==> config.mk <==
export PLATFORM = ihp-sg13g2
export DESIGN_NAME = display_scheduler
export DESIGN_NICKNAME = d
export VERILOG_FILES = /design/src/rtl/display_pkg.sv /design/src/rtl/display_scheduler_debounce.sv /design/src/rtl/display_scheduler.sv
export SDC_FILE = /design/constraint.sdc
export NUM_CORES = 1
export LEC_CHECK = 0
export ABC_AREA = 0
export BUFFER_PORTS_ARGS = -buffer_cell sg13g2_buf_2
export CAP_MARGIN = 20
export CORE_MARGIN = 22
export CORE_UTILIZATION = 29
export DETAILED_ROUTE_END_ITERATION = 6
export HOLD_SLACK_MARGIN = 0.02
export SETUP_SLACK_MARGIN = 0.05
export SLEW_MARGIN = 5
export SYNTH_ARGS = -nofsm -noshare
export SYNTH_HDL_FRONTEND = slang
export SYNTH_SLANG_ARGS = --single-unit
==> constraint.sdc <==
create_clock -name clk -period 4.58 [get_ports clk]
set_clock_uncertainty 0.05 [all_clocks]
set_input_delay 0.916 -clock clk [delete_from_list [all_inputs] [get_ports clk]]
set_output_delay 0.916 -clock clk [all_outputs]
set_load 0.005 [all_outputs]
==> src/rtl/display_pkg.sv <==
// display_pkg: shared constants and FSM state type for the display scheduler.
// Holds the default word width, timer defaults and the IDLE/CAPTURE/OFFER enum.
package display_pkg;

  localparam int W_DEF       = 10;
  localparam int DWELL_DEF   = 50_000_000;
  localparam int REFRESH_DEF = 5_000_000;
  localparam int DEB_DEF     = 500_000;

  typedef enum logic [1:0] {
    IDLE    = 2'd0,
    CAPTURE = 2'd1,
    OFFER   = 2'd2
  } state_t;

endpackage

==> src/rtl/display_scheduler_debounce.sv <==
// debounce_pulse: 2-FF synchroniser, stability counter and rising-edge pulse.
// Ports: clk, reset (async high), btn_i (raw button), pulse_o (1-cycle press).
module debounce_pulse
  import display_pkg::*;
#(
  parameter int DEB_CYCLES = DEB_DEF
) (
  input  logic clk,
  input  logic reset,
  input  logic btn_i,
  output logic pulse_o
);

  localparam int CW = $clog2(DEB_CYCLES);

  logic          sync1_q;
  logic          sync2_q;
  logic          lvl_q;
  logic          pulse_q;
  logic [CW-1:0] cnt_q;
  logic          accept;

  // cnt_q counts prior differing samples; this one makes DEB_CYCLES
  assign accept = (sync2_q != lvl_q) &&
                  (cnt_q == CW'(DEB_CYCLES - 1));

  always_ff @(posedge clk or posedge reset) begin
    if (reset) begin
      sync1_q <= 1'b0;
      sync2_q <= 1'b0;
      lvl_q   <= 1'b0;
      pulse_q <= 1'b0;
      cnt_q   <= '0;
    end else begin
      sync1_q <= btn_i;
      sync2_q <= sync1_q;
      pulse_q <= accept && sync2_q;
      if (sync2_q == lvl_q) begin
        cnt_q <= '0;
      end else if (accept) begin
        cnt_q <= '0;
        lvl_q <= sync2_q;
      end else begin
        cnt_q <= cnt_q + 1'b1;
      end
    end
  end

  assign pulse_o = pulse_q;

endmodule

==> src/rtl/display_scheduler.sv <==
// display_scheduler: alternates the frequency/current mux and offers snapshots.
// Ports: clk, reset, modo_auto, boton, frecuencia, corriente, dato_listo in;
//        selector, dato, dato_valido out (valid/ready toward BCD stage).
module display_scheduler
  import display_pkg::*;
#(
  parameter int W          = W_DEF,
  parameter int DWELL      = DWELL_DEF,
  parameter int REFRESH    = REFRESH_DEF,
  parameter int DEB_CYCLES = DEB_DEF
) (
  input  logic         clk,
  input  logic         reset,
  input  logic         modo_auto,
  input  logic         boton,
  input  logic [W-1:0] frecuencia,
  input  logic [W-1:0] corriente,
  output logic         selector,
  output logic [W-1:0] dato,
  output logic         dato_valido,
  input  logic         dato_listo
);

  localparam int DW = $clog2(DWELL);
  localparam int RW = $clog2(REFRESH);

  logic          btn_pulse;
  logic          modo_q;
  logic [DW-1:0] dwell_q;
  logic [DW-1:0] dwell_d;
  logic [RW-1:0] ref_q;
  logic [RW-1:0] ref_d;
  logic          pend_tog_q;
  logic          pend_tog_d;
  logic          pend_ref_q;
  logic          pend_ref_d;
  state_t        state_q;
  logic          sel_q;
  logic [W-1:0]  dato_q;
  logic          valid_q;

  logic mode_chg;
  logic dwell_tick;
  logic ref_tick;
  logic idle;
  logic start;
  logic tog_evt;

  debounce_pulse #(
    .DEB_CYCLES(DEB_CYCLES)
  ) u_deb (
    .clk    (clk),
    .reset  (reset),
    .btn_i  (boton),
    .pulse_o(btn_pulse)
  );

  assign mode_chg   = modo_auto ^ modo_q;
  assign dwell_tick = modo_auto && !mode_chg &&
                      (dwell_q == DW'(DWELL - 1));
  assign ref_tick   = (ref_q == RW'(REFRESH - 1));
  assign idle       = (state_q == IDLE);
  assign start      = idle && (pend_tog_q || pend_ref_q);
  // a button press and a dwell tick on the same edge are two events
  assign tog_evt    = btn_pulse ^ dwell_tick;

  always_comb begin
    dwell_d = dwell_q + 1'b1;
    if (!modo_auto || mode_chg || btn_pulse || dwell_tick)
      dwell_d = '0;
  end

  always_comb begin
    ref_d = ref_q + 1'b1;
    if (start || ref_tick)
      ref_d = '0;
  end

  // service clears first, then the new event flips the flag
  always_comb begin
    pend_tog_d = (pend_tog_q && !idle) ^ tog_evt;
    pend_ref_d = start ? 1'b0 : (pend_ref_q || ref_tick);
  end

  always_ff @(posedge clk or posedge reset) begin
    if (reset) begin
      modo_q     <= 1'b0;
      dwell_q    <= '0;
      ref_q      <= '0;
      pend_tog_q <= 1'b0;
      pend_ref_q <= 1'b1;
    end else begin
      modo_q     <= modo_auto;
      dwell_q    <= dwell_d;
      ref_q      <= ref_d;
      pend_tog_q <= pend_tog_d;
      pend_ref_q <= pend_ref_d;
    end
  end

  always_ff @(posedge clk or posedge reset) begin
    if (reset) begin
      state_q <= IDLE;
      sel_q   <= 1'b0;
      dato_q  <= '0;
      valid_q <= 1'b0;
    end else begin
      unique case (state_q)
        IDLE: begin
          if (pend_tog_q) begin
            sel_q   <= ~sel_q;
            state_q <= CAPTURE;
          end else if (pend_ref_q) begin
            state_q <= CAPTURE;
          end
        end
        CAPTURE: begin
          dato_q  <= sel_q ? frecuencia : corriente;
          valid_q <= 1'b1;
          state_q <= OFFER;
        end
        OFFER: begin
          if (dato_listo) begin
            valid_q <= 1'b0;
            state_q <= IDLE;
          end
        end
        default: state_q <= IDLE;
      endcase
    end
  end

  assign selector    = sel_q;
  assign dato        = dato_q;
  assign dato_valido = valid_q;

endmodule

# Yosys cells after proc, flatten, opt, wreduce, memory -nomap -nowiden
# Cells that the tools add are included.
[op_classes]
addsub = 3
n_eq_ne = 9
mux = 12
n_bitwise = 5
reduce_logical = 21
[op_table]
columns = ["op", "n"]
rows = [
  ["$mux 19", 2],
  ["$add 26x1->26 const B", 1],
  ["$eq 26x26->1 const B", 1],
  ["$mux 26", 1],
  ["$add 23x1->23 const B", 1],
  ["$eq 23x23->1 const B", 1],
  ["$mux 23", 1],
  ["$add 19x1->19 const B", 1],
  ["$eq 19x19->1 const B", 1],
  ["$mux 10", 1],
  ["$reduce_and 2->1", 4],
  ["$logic_and 1x1->1", 6],
  ["$logic_or 1x1->1", 6],
  ["$mux 2", 3],
  ["$pmux 2 s3", 1],
  ["$logic_not 1->1", 3],
  ["$ne 3x3->1 const B", 1],
  ["$xor 1x1->1", 3],
  ["$eq 2x1->1 const B", 1],
  ["$eq 2x2->1 const B", 1],
  ["$logic_not 2->1", 1],
  ["$mux 1", 2],
  ["$ne 2x2->1 const B", 1],
  ["$not 1->1", 2],
  ["4 further kinds", 4],
]
[totals]
register_bits = 89
inputBits = 25
out_inout_bits = 12
elab_cells = 64

# Logic depth before layout (Yosys ltp)
# Gate-level depths: netlist (run 1).
[depth]
depth_word = 6
ltp_mapped = 8
depth_no_buf = 5

# Cells and area by module
# From an unflattened synthesis (run 1), not the netlist that was laid out.
[unflattened]
cells_unflattened = 454
area_unflattened_um2 = 7970.7
[modules_own_cells]
columns = ["mod", "instances", "cells_per_inst", "area_per_inst_um2", "seq_area_each_um2"]
rows = [
  ["display_scheduler", 1, 342, 5922.2, 3233.3],
  ["debounce_pulse", 1, 112, 2048.5, 1126.7],
]

# Least setup slack after synthesis (run 1)
# No wires, ideal clock.
[synth_timing]
kind = "input port to flip-flop"
startpoint = "input modo_auto"
endpoint = "register dwell_q[16]"
setup_time_ns = 0.118
arrival_ns = 1.523
required_time_ns = 4.412
slack_ns = 2.889
cell_stages = 7
path_buffers = 2
cell_sequence = "nand2_1 > nor2b_1 > nand4_1 > nand2b_1 > buf_4 > buf_4 > nor2_1"
[synth_between]
elab_chain_cells = 6
word_cells_on_any_way = 9
cone_classes = "mux: 1; bitwise: 1; reduce/logical: 7"
[synth_lines]
columns = ["element", "line_no", "text"]
rows = [
  ["from (decl)", "display_scheduler.sv:14", "input logic modo_auto,"],
  ["$xor 1x1->1", "display_scheduler.sv:58", "assign mode_chg = modo_auto ^ modo_q;"],
  ["$logic_not 1->1", "display_scheduler.sv:59", "assign dwell_tick = modo_auto && !mode_chg &&"],
  ["$logic_and 1x1->1 (2 in series)", "display_scheduler.sv:59", ""],
  ["$logic_or 1x1->1 (*)", "display_scheduler.sv:69", "if (!modo_auto || mode_chg || btn_pulse || dwell_tick)"],
  ["$mux 26 (*)", "display_scheduler.sv:69", ""],
  ["net dwell_d[16]", "display_scheduler.sv:30", "logic [DW-1:0] dwell_d;"],
  ["to (signal assigned)", "display_scheduler.sv:94", "dwell_q <= dwell_d;"],
  ["to (decl)", "display_scheduler.sv:29", "logic [DW-1:0] dwell_q;"],
]
# The timed path passes the listed nets; every way through them passes the cells marked *.
# A chain may end at the register's enable or synchronous reset.

==> flow_metrics.py, run 1 <==
metrics = {
    "drt": {
        "drt_first_iter_violations": 141,
        "postRouteAntennaNets": 0,
        "vias": 2982,
        "wire_per_inst_um": 22.94,
        "detailedRoute.firstPassIterationCount": 4,
        "finalWirelength_um": 11330,
        "drc": 0,
        "post_drt_via_cell_ratio": 6.036,
    },
    "final_layout": {
        "antenna_cells": 0,
        "final_layout_size_suffix_gt1_share_pct": 11.94,
        "area_delta_synth_final_pct": 14.49,
        "final_cell_area_um2": 8845,
        "final_net_count": 514,
        "most-common-layout-cells": "sg13g2_dfrbpq_1, sg13g2_nor2_1, sg13g2_xor2_1",
        "mostFrequentLayoutCell": "sg13g2_dfrbpq_1",
    },
    "global_routing": {
        "grt_pass1_vias": 3125,
        "grt_pass1_wl_um": 18870,
        "initial_antenna_violation_count": 0,
        "groute.usage.overall_pct": 3.795,
        "grt_max_degree": 17,
        "grt_overflow_total": 0,
    },
    "die": {
        "nWellTaps": 0,
        "die_h_um": 207.2,
        "rows": 43,
        "design.core.area_um2": 26450,
        "num_io_pins": 37,
        "initial_cell_density_of_the_core_pct": 29.21,
        "chipWidth_um": 207.2,
        "dieArea_um2": 42940,
    },
    "critical_path": {
        "cp.arrival_ns": 1.94,
        "critical_path_peak_fanout": 8,
        "critical_path.cell_chain": "buf_2 -> inv_1 -> buf_1 -> buf_1 -> buf_1 -> buf_1",
        "critPathCaptureType": "asynchronous set/reset pin",
        "worst_setup_path_start_kind": "input port",
        "slowest_delay_ns": 0.25,
        "worst-endpoint-required_ns": 4.64,
        "critical_path.most_common_cell": "sg13g2_buf_1",
        "worst_reg2reg_path_depth": 6,
        "critical-path-slowest-cell": "sg13g2_buf_1",
        "path_class": "in -> async",
    },
    "timing": {
        "tightestPinTransition_ns": 0.4014,
        "final-max-slew-violation-count": 0,
        "period_share_pct": 41.00,
        "slew_headroom_pct": 83.99,
        "drv_fanout": 1,
        "rsz0062_at_grt": "no",
        "finalHoldViolations": 0,
        "timing.fmax_mhz": 532.5,
        "final.setup.tns_ns": 0,
        "fin_crit_ns": 1.878,
        "setup_violations": 0,
    },
    "cts": {
        "ctsHoldBuffers": 0,
        "postCtsResizedCells": 0,
        "clock_tree.root_cell": "sg13g2_buf_8",
        "cts_max_level": 4,
        "clk_latency_ns": 0.29,
        "tritoncts": "done",
        "cts_made_buffers": 17,
        "post-cts-setup-buffers": 0,
        "clockBufferDepth": 2,
        "cts.clk_slew.worst_paths_ns": 0.03,
        "clock-sinks": 89,
    },
    "synth": {
        "postSynthNetCount": 448,
        "yosysWarnings": 1,
        "number_of_unique_standard_cell_types_used_by_synthesis": 26,
        "yosysSeqAreaShare_pct": 56.43,
        "post_synth_inst_count": 423,
        "netlist_area_um2": 7726,
        "synth.ff_latch_count": 89,
        "postSynthAreaPerCell_um2": 18.26,
    },
    "pwr": {
        "power_frac_comb_pct": 6.7,
        "power.static_leakage_nw": 1149,
        "power.density_cell_area_nw_per_um2": 236.7,
        "netSwitchingPower_uw": 342.0,
        "p_seq_share_pct": 56.9,
        "peakVddDrop_mv": 6.161,
        "clkPwrFrac_pct": 36.4,
        "switching_share_pct": 16.34,
        "power.internal_mw": 1.750,
    },
    "min_path": {
        "worstHoldPathCells": 0,
        "hold_path_class": "reg -> reg",
    },
    "placed_design": {
        "placement.io_buffers": 36,
        "detailed_place.area_um2": 8058,
        "place.gp.congestion": 0.5084,
        "detailedPlacementHpwl_um": 8647,
    },
    "flow_run": {
        "drv_cap": 0,
    },
    "run_status": {
        "run_status": "finished with violations",
        "failed_checks": "fanout limit",
    },
}
-- critical path: cells and delay by family --
kind     cells  cell delay (ns)
buf+inv      6             1.01
-- layer usage --
layer,GRT usage (%),routed length [µm],vias to the layer above
Metal5,0,0,-
Metal3,5.699,4788,32
Metal1,-,-,1620
Metal4,0,144,0
Metal2,9.971,6397,1330
-- cell type report --
| type | count | area (µm²) |
|---|---|---|
| clock buffer | 17 | 749.3 |
| clock inverter | 7 | 38.10 |
| fill | 1679 | 17600 |
| inverter | 14 | 76.20 |
| multi-input combinational | 304 | 3099 |
| sequential | 89 | 4360 |
| timing repair buffer | 63 | 522.5 |
-- power by group through the flow --
| stage | clock [mW] | sequential (mW) | combinational, mW |
|---|---|---|---|
| 2_1_floorplan | 0 | 1.20 | 0.0861 |
| 3_3_place_gp | 0 | 1.20 | 0.140 |
| 3_5_place_dp | 0 | 1.20 | 0.144 |
| 4_1_cts | 0.776 | 1.19 | 0.145 |
| 5_1_grt | 0.807 | 1.20 | 0.161 |
| 6_report | 0.761 | 1.19 | 0.141 |
-- cell families (layout without fill, tap and decap cells) --
| kind of cell | after synthesis | in the layout | synth area share (%) |
|---|---|---|---|
| buffers and inverters | 30 | 101 | 3.452 |
| AO/OA/AOI/OAI | 25 | 25 | 2.936 |
| XOR/XNOR | 68 | 68 | 12.78 |
| flip-flops | 89 | 89 | 56.43 |
| AND/OR/NAND/NOR | 211 | 211 | 24.40 |
-- final timing paths --
kind | startpoint | endpoint | slack (ns)
min | u_deb.sync1_q$_DFF_PP0_ | u_deb.sync2_q$_DFF_PP0_ | 0.14
max in group clk | dwell_q[0]$_DFF_PP0_ | dwell_q[22]$_DFF_PP0_ | 2.91
max | reset | dwell_q[19]$_DFF_PP0_ | 2.70
max reg2reg | dwell_q[0]$_DFF_PP0_ | dwell_q[22]$_DFF_PP0_ | 2.91
min reg2reg | u_deb.sync1_q$_DFF_PP0_ | u_deb.sync2_q$_DFF_PP0_ | 0.14
min in group asynchronous | reset | u_deb.cnt_q[1]$_DFF_PP0_ | 0.87
-- state kept, by name (all words and copies together), names as in the netlist, 2 cells and up --
signal	flops
dato	10
state_q	2
dwell_q	26
ref_q	23
u_deb.cnt_q	19
-- Yosys cell counts, drive strengths merged --
library cell | number | area [µm²]
inv | 14 | 76.20
nor2b | 13 | 117.9
buf | 16 | 190.5
xnor2 | 24 | 348.4
and3 | 5 | 63.50
and4 | 5 | 72.58
nor3 | 7 | 78.02
nand3 | 18 | 163.3
nand3b | 2 | 25.40
o21ai | 2 | 18.14
nor2 | 85 | 616.9
nor4 | 10 | 141.5
and2 | 6 | 54.43
nand2 | 23 | 166.9
a21oi | 23 | 208.7
nand2b | 8 | 78.02
xor2 | 44 | 638.7
or2 | 5 | 45.36
nand4 | 24 | 261.3
dfrbpq | 89 | 4360
-- metrics by stage --
stage               hold slack [ns]  total power, mW  util, %  std cells  setup slack (ns)
detailed placement           0.1400            1.344    30.47        470             2.365
global route                 0.1491            2.167    33.44        494             2.596
global placement             0.1440            1.338    30.47        470             2.412
CTS                          0.1480            2.113    33.44        494             2.682
floorplan                    0.1336            1.283        -        423             1.868
finish                       0.1449            2.094    33.44        494             2.702
No activity file was read; power rests on OpenSTA's default activity.
==> run 2: changes to the inputs <==
==> constraint.sdc (replaced) <==
create_clock -name clk -period 1.5 [get_ports clk]
set_clock_uncertainty 0.05 [all_clocks]
set_input_delay 0.3 -clock clk [delete_from_list [all_inputs] [get_ports clk]]
set_output_delay 0.3 -clock clk [all_outputs]
set_load 0.005 [all_outputs]
==> flow_metrics.py, run 2 (synthesis results as in run 1) <==
metrics = {
    "global_routing": {
        "grt_overflow_total": 0,
        "initial_antenna_violation_count": 0,
        "grt-busiest-layer": "Metal2",
        "grt_pass1_wl_um": 18630,
        "groute.usage.overall_pct": 3.626,
        "metal2_usage_pct": 9.125,
        "grt_max_degree": 17,
        "metal4_usage_pct": 0,
        "grt_pass1_vias": 3135,
        "metal3_usage_pct": 5.756,
    },
    "cts": {
        "clock_tree.root_cell": "sg13g2_buf_8",
        "ctsHoldBuffers": 0,
        "clk_latency_ns": 0.29,
        "cts_made_buffers": 17,
        "clockBufferDepth": 2,
        "tritoncts": "done",
        "clock-sinks": 89,
        "cts_max_level": 4,
        "cts.clk_slew.worst_paths_ns": 0.03,
    },
    "critical_path": {
        "worst_setup_path_start_kind": "register",
        "critical-path-slowest-cell": "sg13g2_dfrbpq_1",
        "cp.arrival_ns": 1.49,
        "critical_path.cell_chain": "or2_1 -> nor4_1 -> nand4_1 -> nand2b_1 -> buf_1 -> nor2_1",
        "worst-endpoint-required_ns": 1.62,
        "crit_family": "simple AND/OR/NAND/NOR gates",
        "critPathCaptureType": "register",
        "cp_num_buf_inv": 1,
        "slowest_delay_ns": 0.23,
        "path_class": "reg -> reg",
        "critical_path_peak_fanout": 7,
    },
    "die": {
        "rows": 43,
        "die_h_um": 207.2,
        "design.core.area_um2": 26450,
        "nWellTaps": 0,
        "num_io_pins": 37,
        "dieArea_um2": 42940,
        "initial_cell_density_of_the_core_pct": 29.21,
        "chipWidth_um": 207.2,
    },
    "final_layout": {
        "largestRegisters": "dwell_q x26, ref_q x23, u_deb.cnt_q x19",
        "final_cell_area_um2": 9047,
        "antenna_cells": 0,
        "mostFrequentLayoutCell": "sg13g2_dfrbpq_1",
        "largest_register_ff_count": 26,
        "fill_cells": 1686,
        "final_layout_size_suffix_gt1_share_pct": 14.68,
        "most-common-layout-cells": "sg13g2_dfrbpq_1, sg13g2_nor2_1, sg13g2_buf_2",
        "sequential_cell_area_um2": 4360,
        "area_delta_synth_final_pct": 17.10,
        "registers.top_by_ff_count": "dwell_q",
        "multi_input_comb_area_um2": 3106,
        "final_net_count": 531,
    },
    "pwr": {
        "power.density_cell_area_nw_per_um2": 709.0,
        "peakVddDrop_mv": 8.514,
        "power.static_leakage_nw": 1137,
        "report.power.total_mw": 6.414,
    },
    "placed_design": {
        "detailed_place.area_um2": 8194,
        "place.gp.congestion": 0.5077,
        "placement.io_buffers": 36,
        "detailedPlacementHpwl_um": 8504,
    },
    "drt": {
        "vias": 2999,
        "finalWirelength_um": 11310,
        "post_drt_via_cell_ratio": 5.869,
        "postRouteAntennaNets": 0,
        "detailed_routed_wire_length_on_metal3_um": 4908,
        "wl_metal2_um": 6314,
        "metal4_wire_len_um": 82,
        "drc": 0,
        "wire_per_inst_um": 22.13,
        "drt_first_iter_violations": 98,
        "detailedRoute.firstPassIterationCount": 4,
    },
    "timing": {
        "setup_violations": 0,
        "final.setup.tns_ns": 0,
        "drv_fanout": 1,
        "timing.fmax_mhz": 729.2,
        "minimum_hold_slack_ns": 0.04788,
        "final-max-slew-violation-count": 0,
        "tightestPinTransition_ns": 0.2871,
        "period_share_pct": 91.43,
        "finalHoldViolations": 0,
        "slew_headroom_pct": 88.55,
        "rsz0062_at_grt": "no",
        "fin_crit_ns": 1.371,
    },
    "flow_run": {
        "drv_cap": 0,
    },
    "min_path": {
        "hold_path_class": "in -> reg",
    },
    "run_status": {
        "run_status": "finished with violations",
        "failed_checks": "fanout limit",
    },
}
==> run 2: cell count changes in the layout (fill, tap and decap cells not counted), sizes merged <==
cell and delta:
buf +17
==> run 2: what timing repair did <==
action | in CTS | in global routing
resized for setup | 0 | 3
setup buffers | 0 | 7
endpoints found under the setup margin | 0 | 27
==> run 2: per-layer routing <==
layer	share of wire (%)	vias up
Metal4	0.73	2
Metal5	0	-
Metal3	43	25
Metal2	56	1325
Metal1	-	1647
==> run 2: final cells by class <==
| cell class | instances | share of cell area, % |
|---|---|---|
| Multi-Input combinational cell | 304 | 34.34 |
| Clock inverter | 7 | 0.4212 |
| Inverter | 14 | 0.8624 |
| Sequential cell | 89 | 48.19 |
| Timing Repair Buffer | 80 | 7.902 |
| Clock buffer | 17 | 8.283 |
==> run 2: worst paths after layout <==
kind,from,endpoint,slack [ns],depth (start not counted)
max in group asynchronous,reset,ref_q[2]$_DFF_PP0_,0.74,4
max reg2reg,dwell_q[7]$_DFF_PP0_,dwell_q[2]$_DFF_PP0_,0.13,6
min reg2reg,u_deb.sync1_q$_DFF_PP0_,u_deb.sync2_q$_DFF_PP0_,0.15,0
max,dwell_q[7]$_DFF_PP0_,dwell_q[2]$_DFF_PP0_,0.13,6
min,boton,u_deb.sync1_q$_DFF_PP0_,0.05,1
min in group asynchronous,reset,u_deb.sync1_q$_DFF_PP0_,0.23,2
==> run 2: worst register-to-register path, delay by kind of cell (launching register included) <==
family                 cells  stage delay, ns
buffers and inverters      1            0.17
flip-flops                 1            0.23
AND/OR/NAND/NOR            5            0.80
==> run 2: power breakdown <==
group          internal (mW)  total [mW]  switching (mW)
sequential              3.53        3.64           0.107
combinational          0.223       0.452           0.229
clock                   1.61        2.33           0.718
total                   5.36        6.41            1.05
==> run 2: metrics by stage <==
stage / setup slack [ns] / instances / utilization [%]
floorplan: 0.1657 / 423 / -
global placement: 0.1454 / 480 / 30.98
detailed placement: 0.1045 / 480 / 30.98
CTS: 0.1014 / 504 / 33.96
global route: 0.05462 / 511 / 34.20
finish: 0.1286 / 511 / 34.20
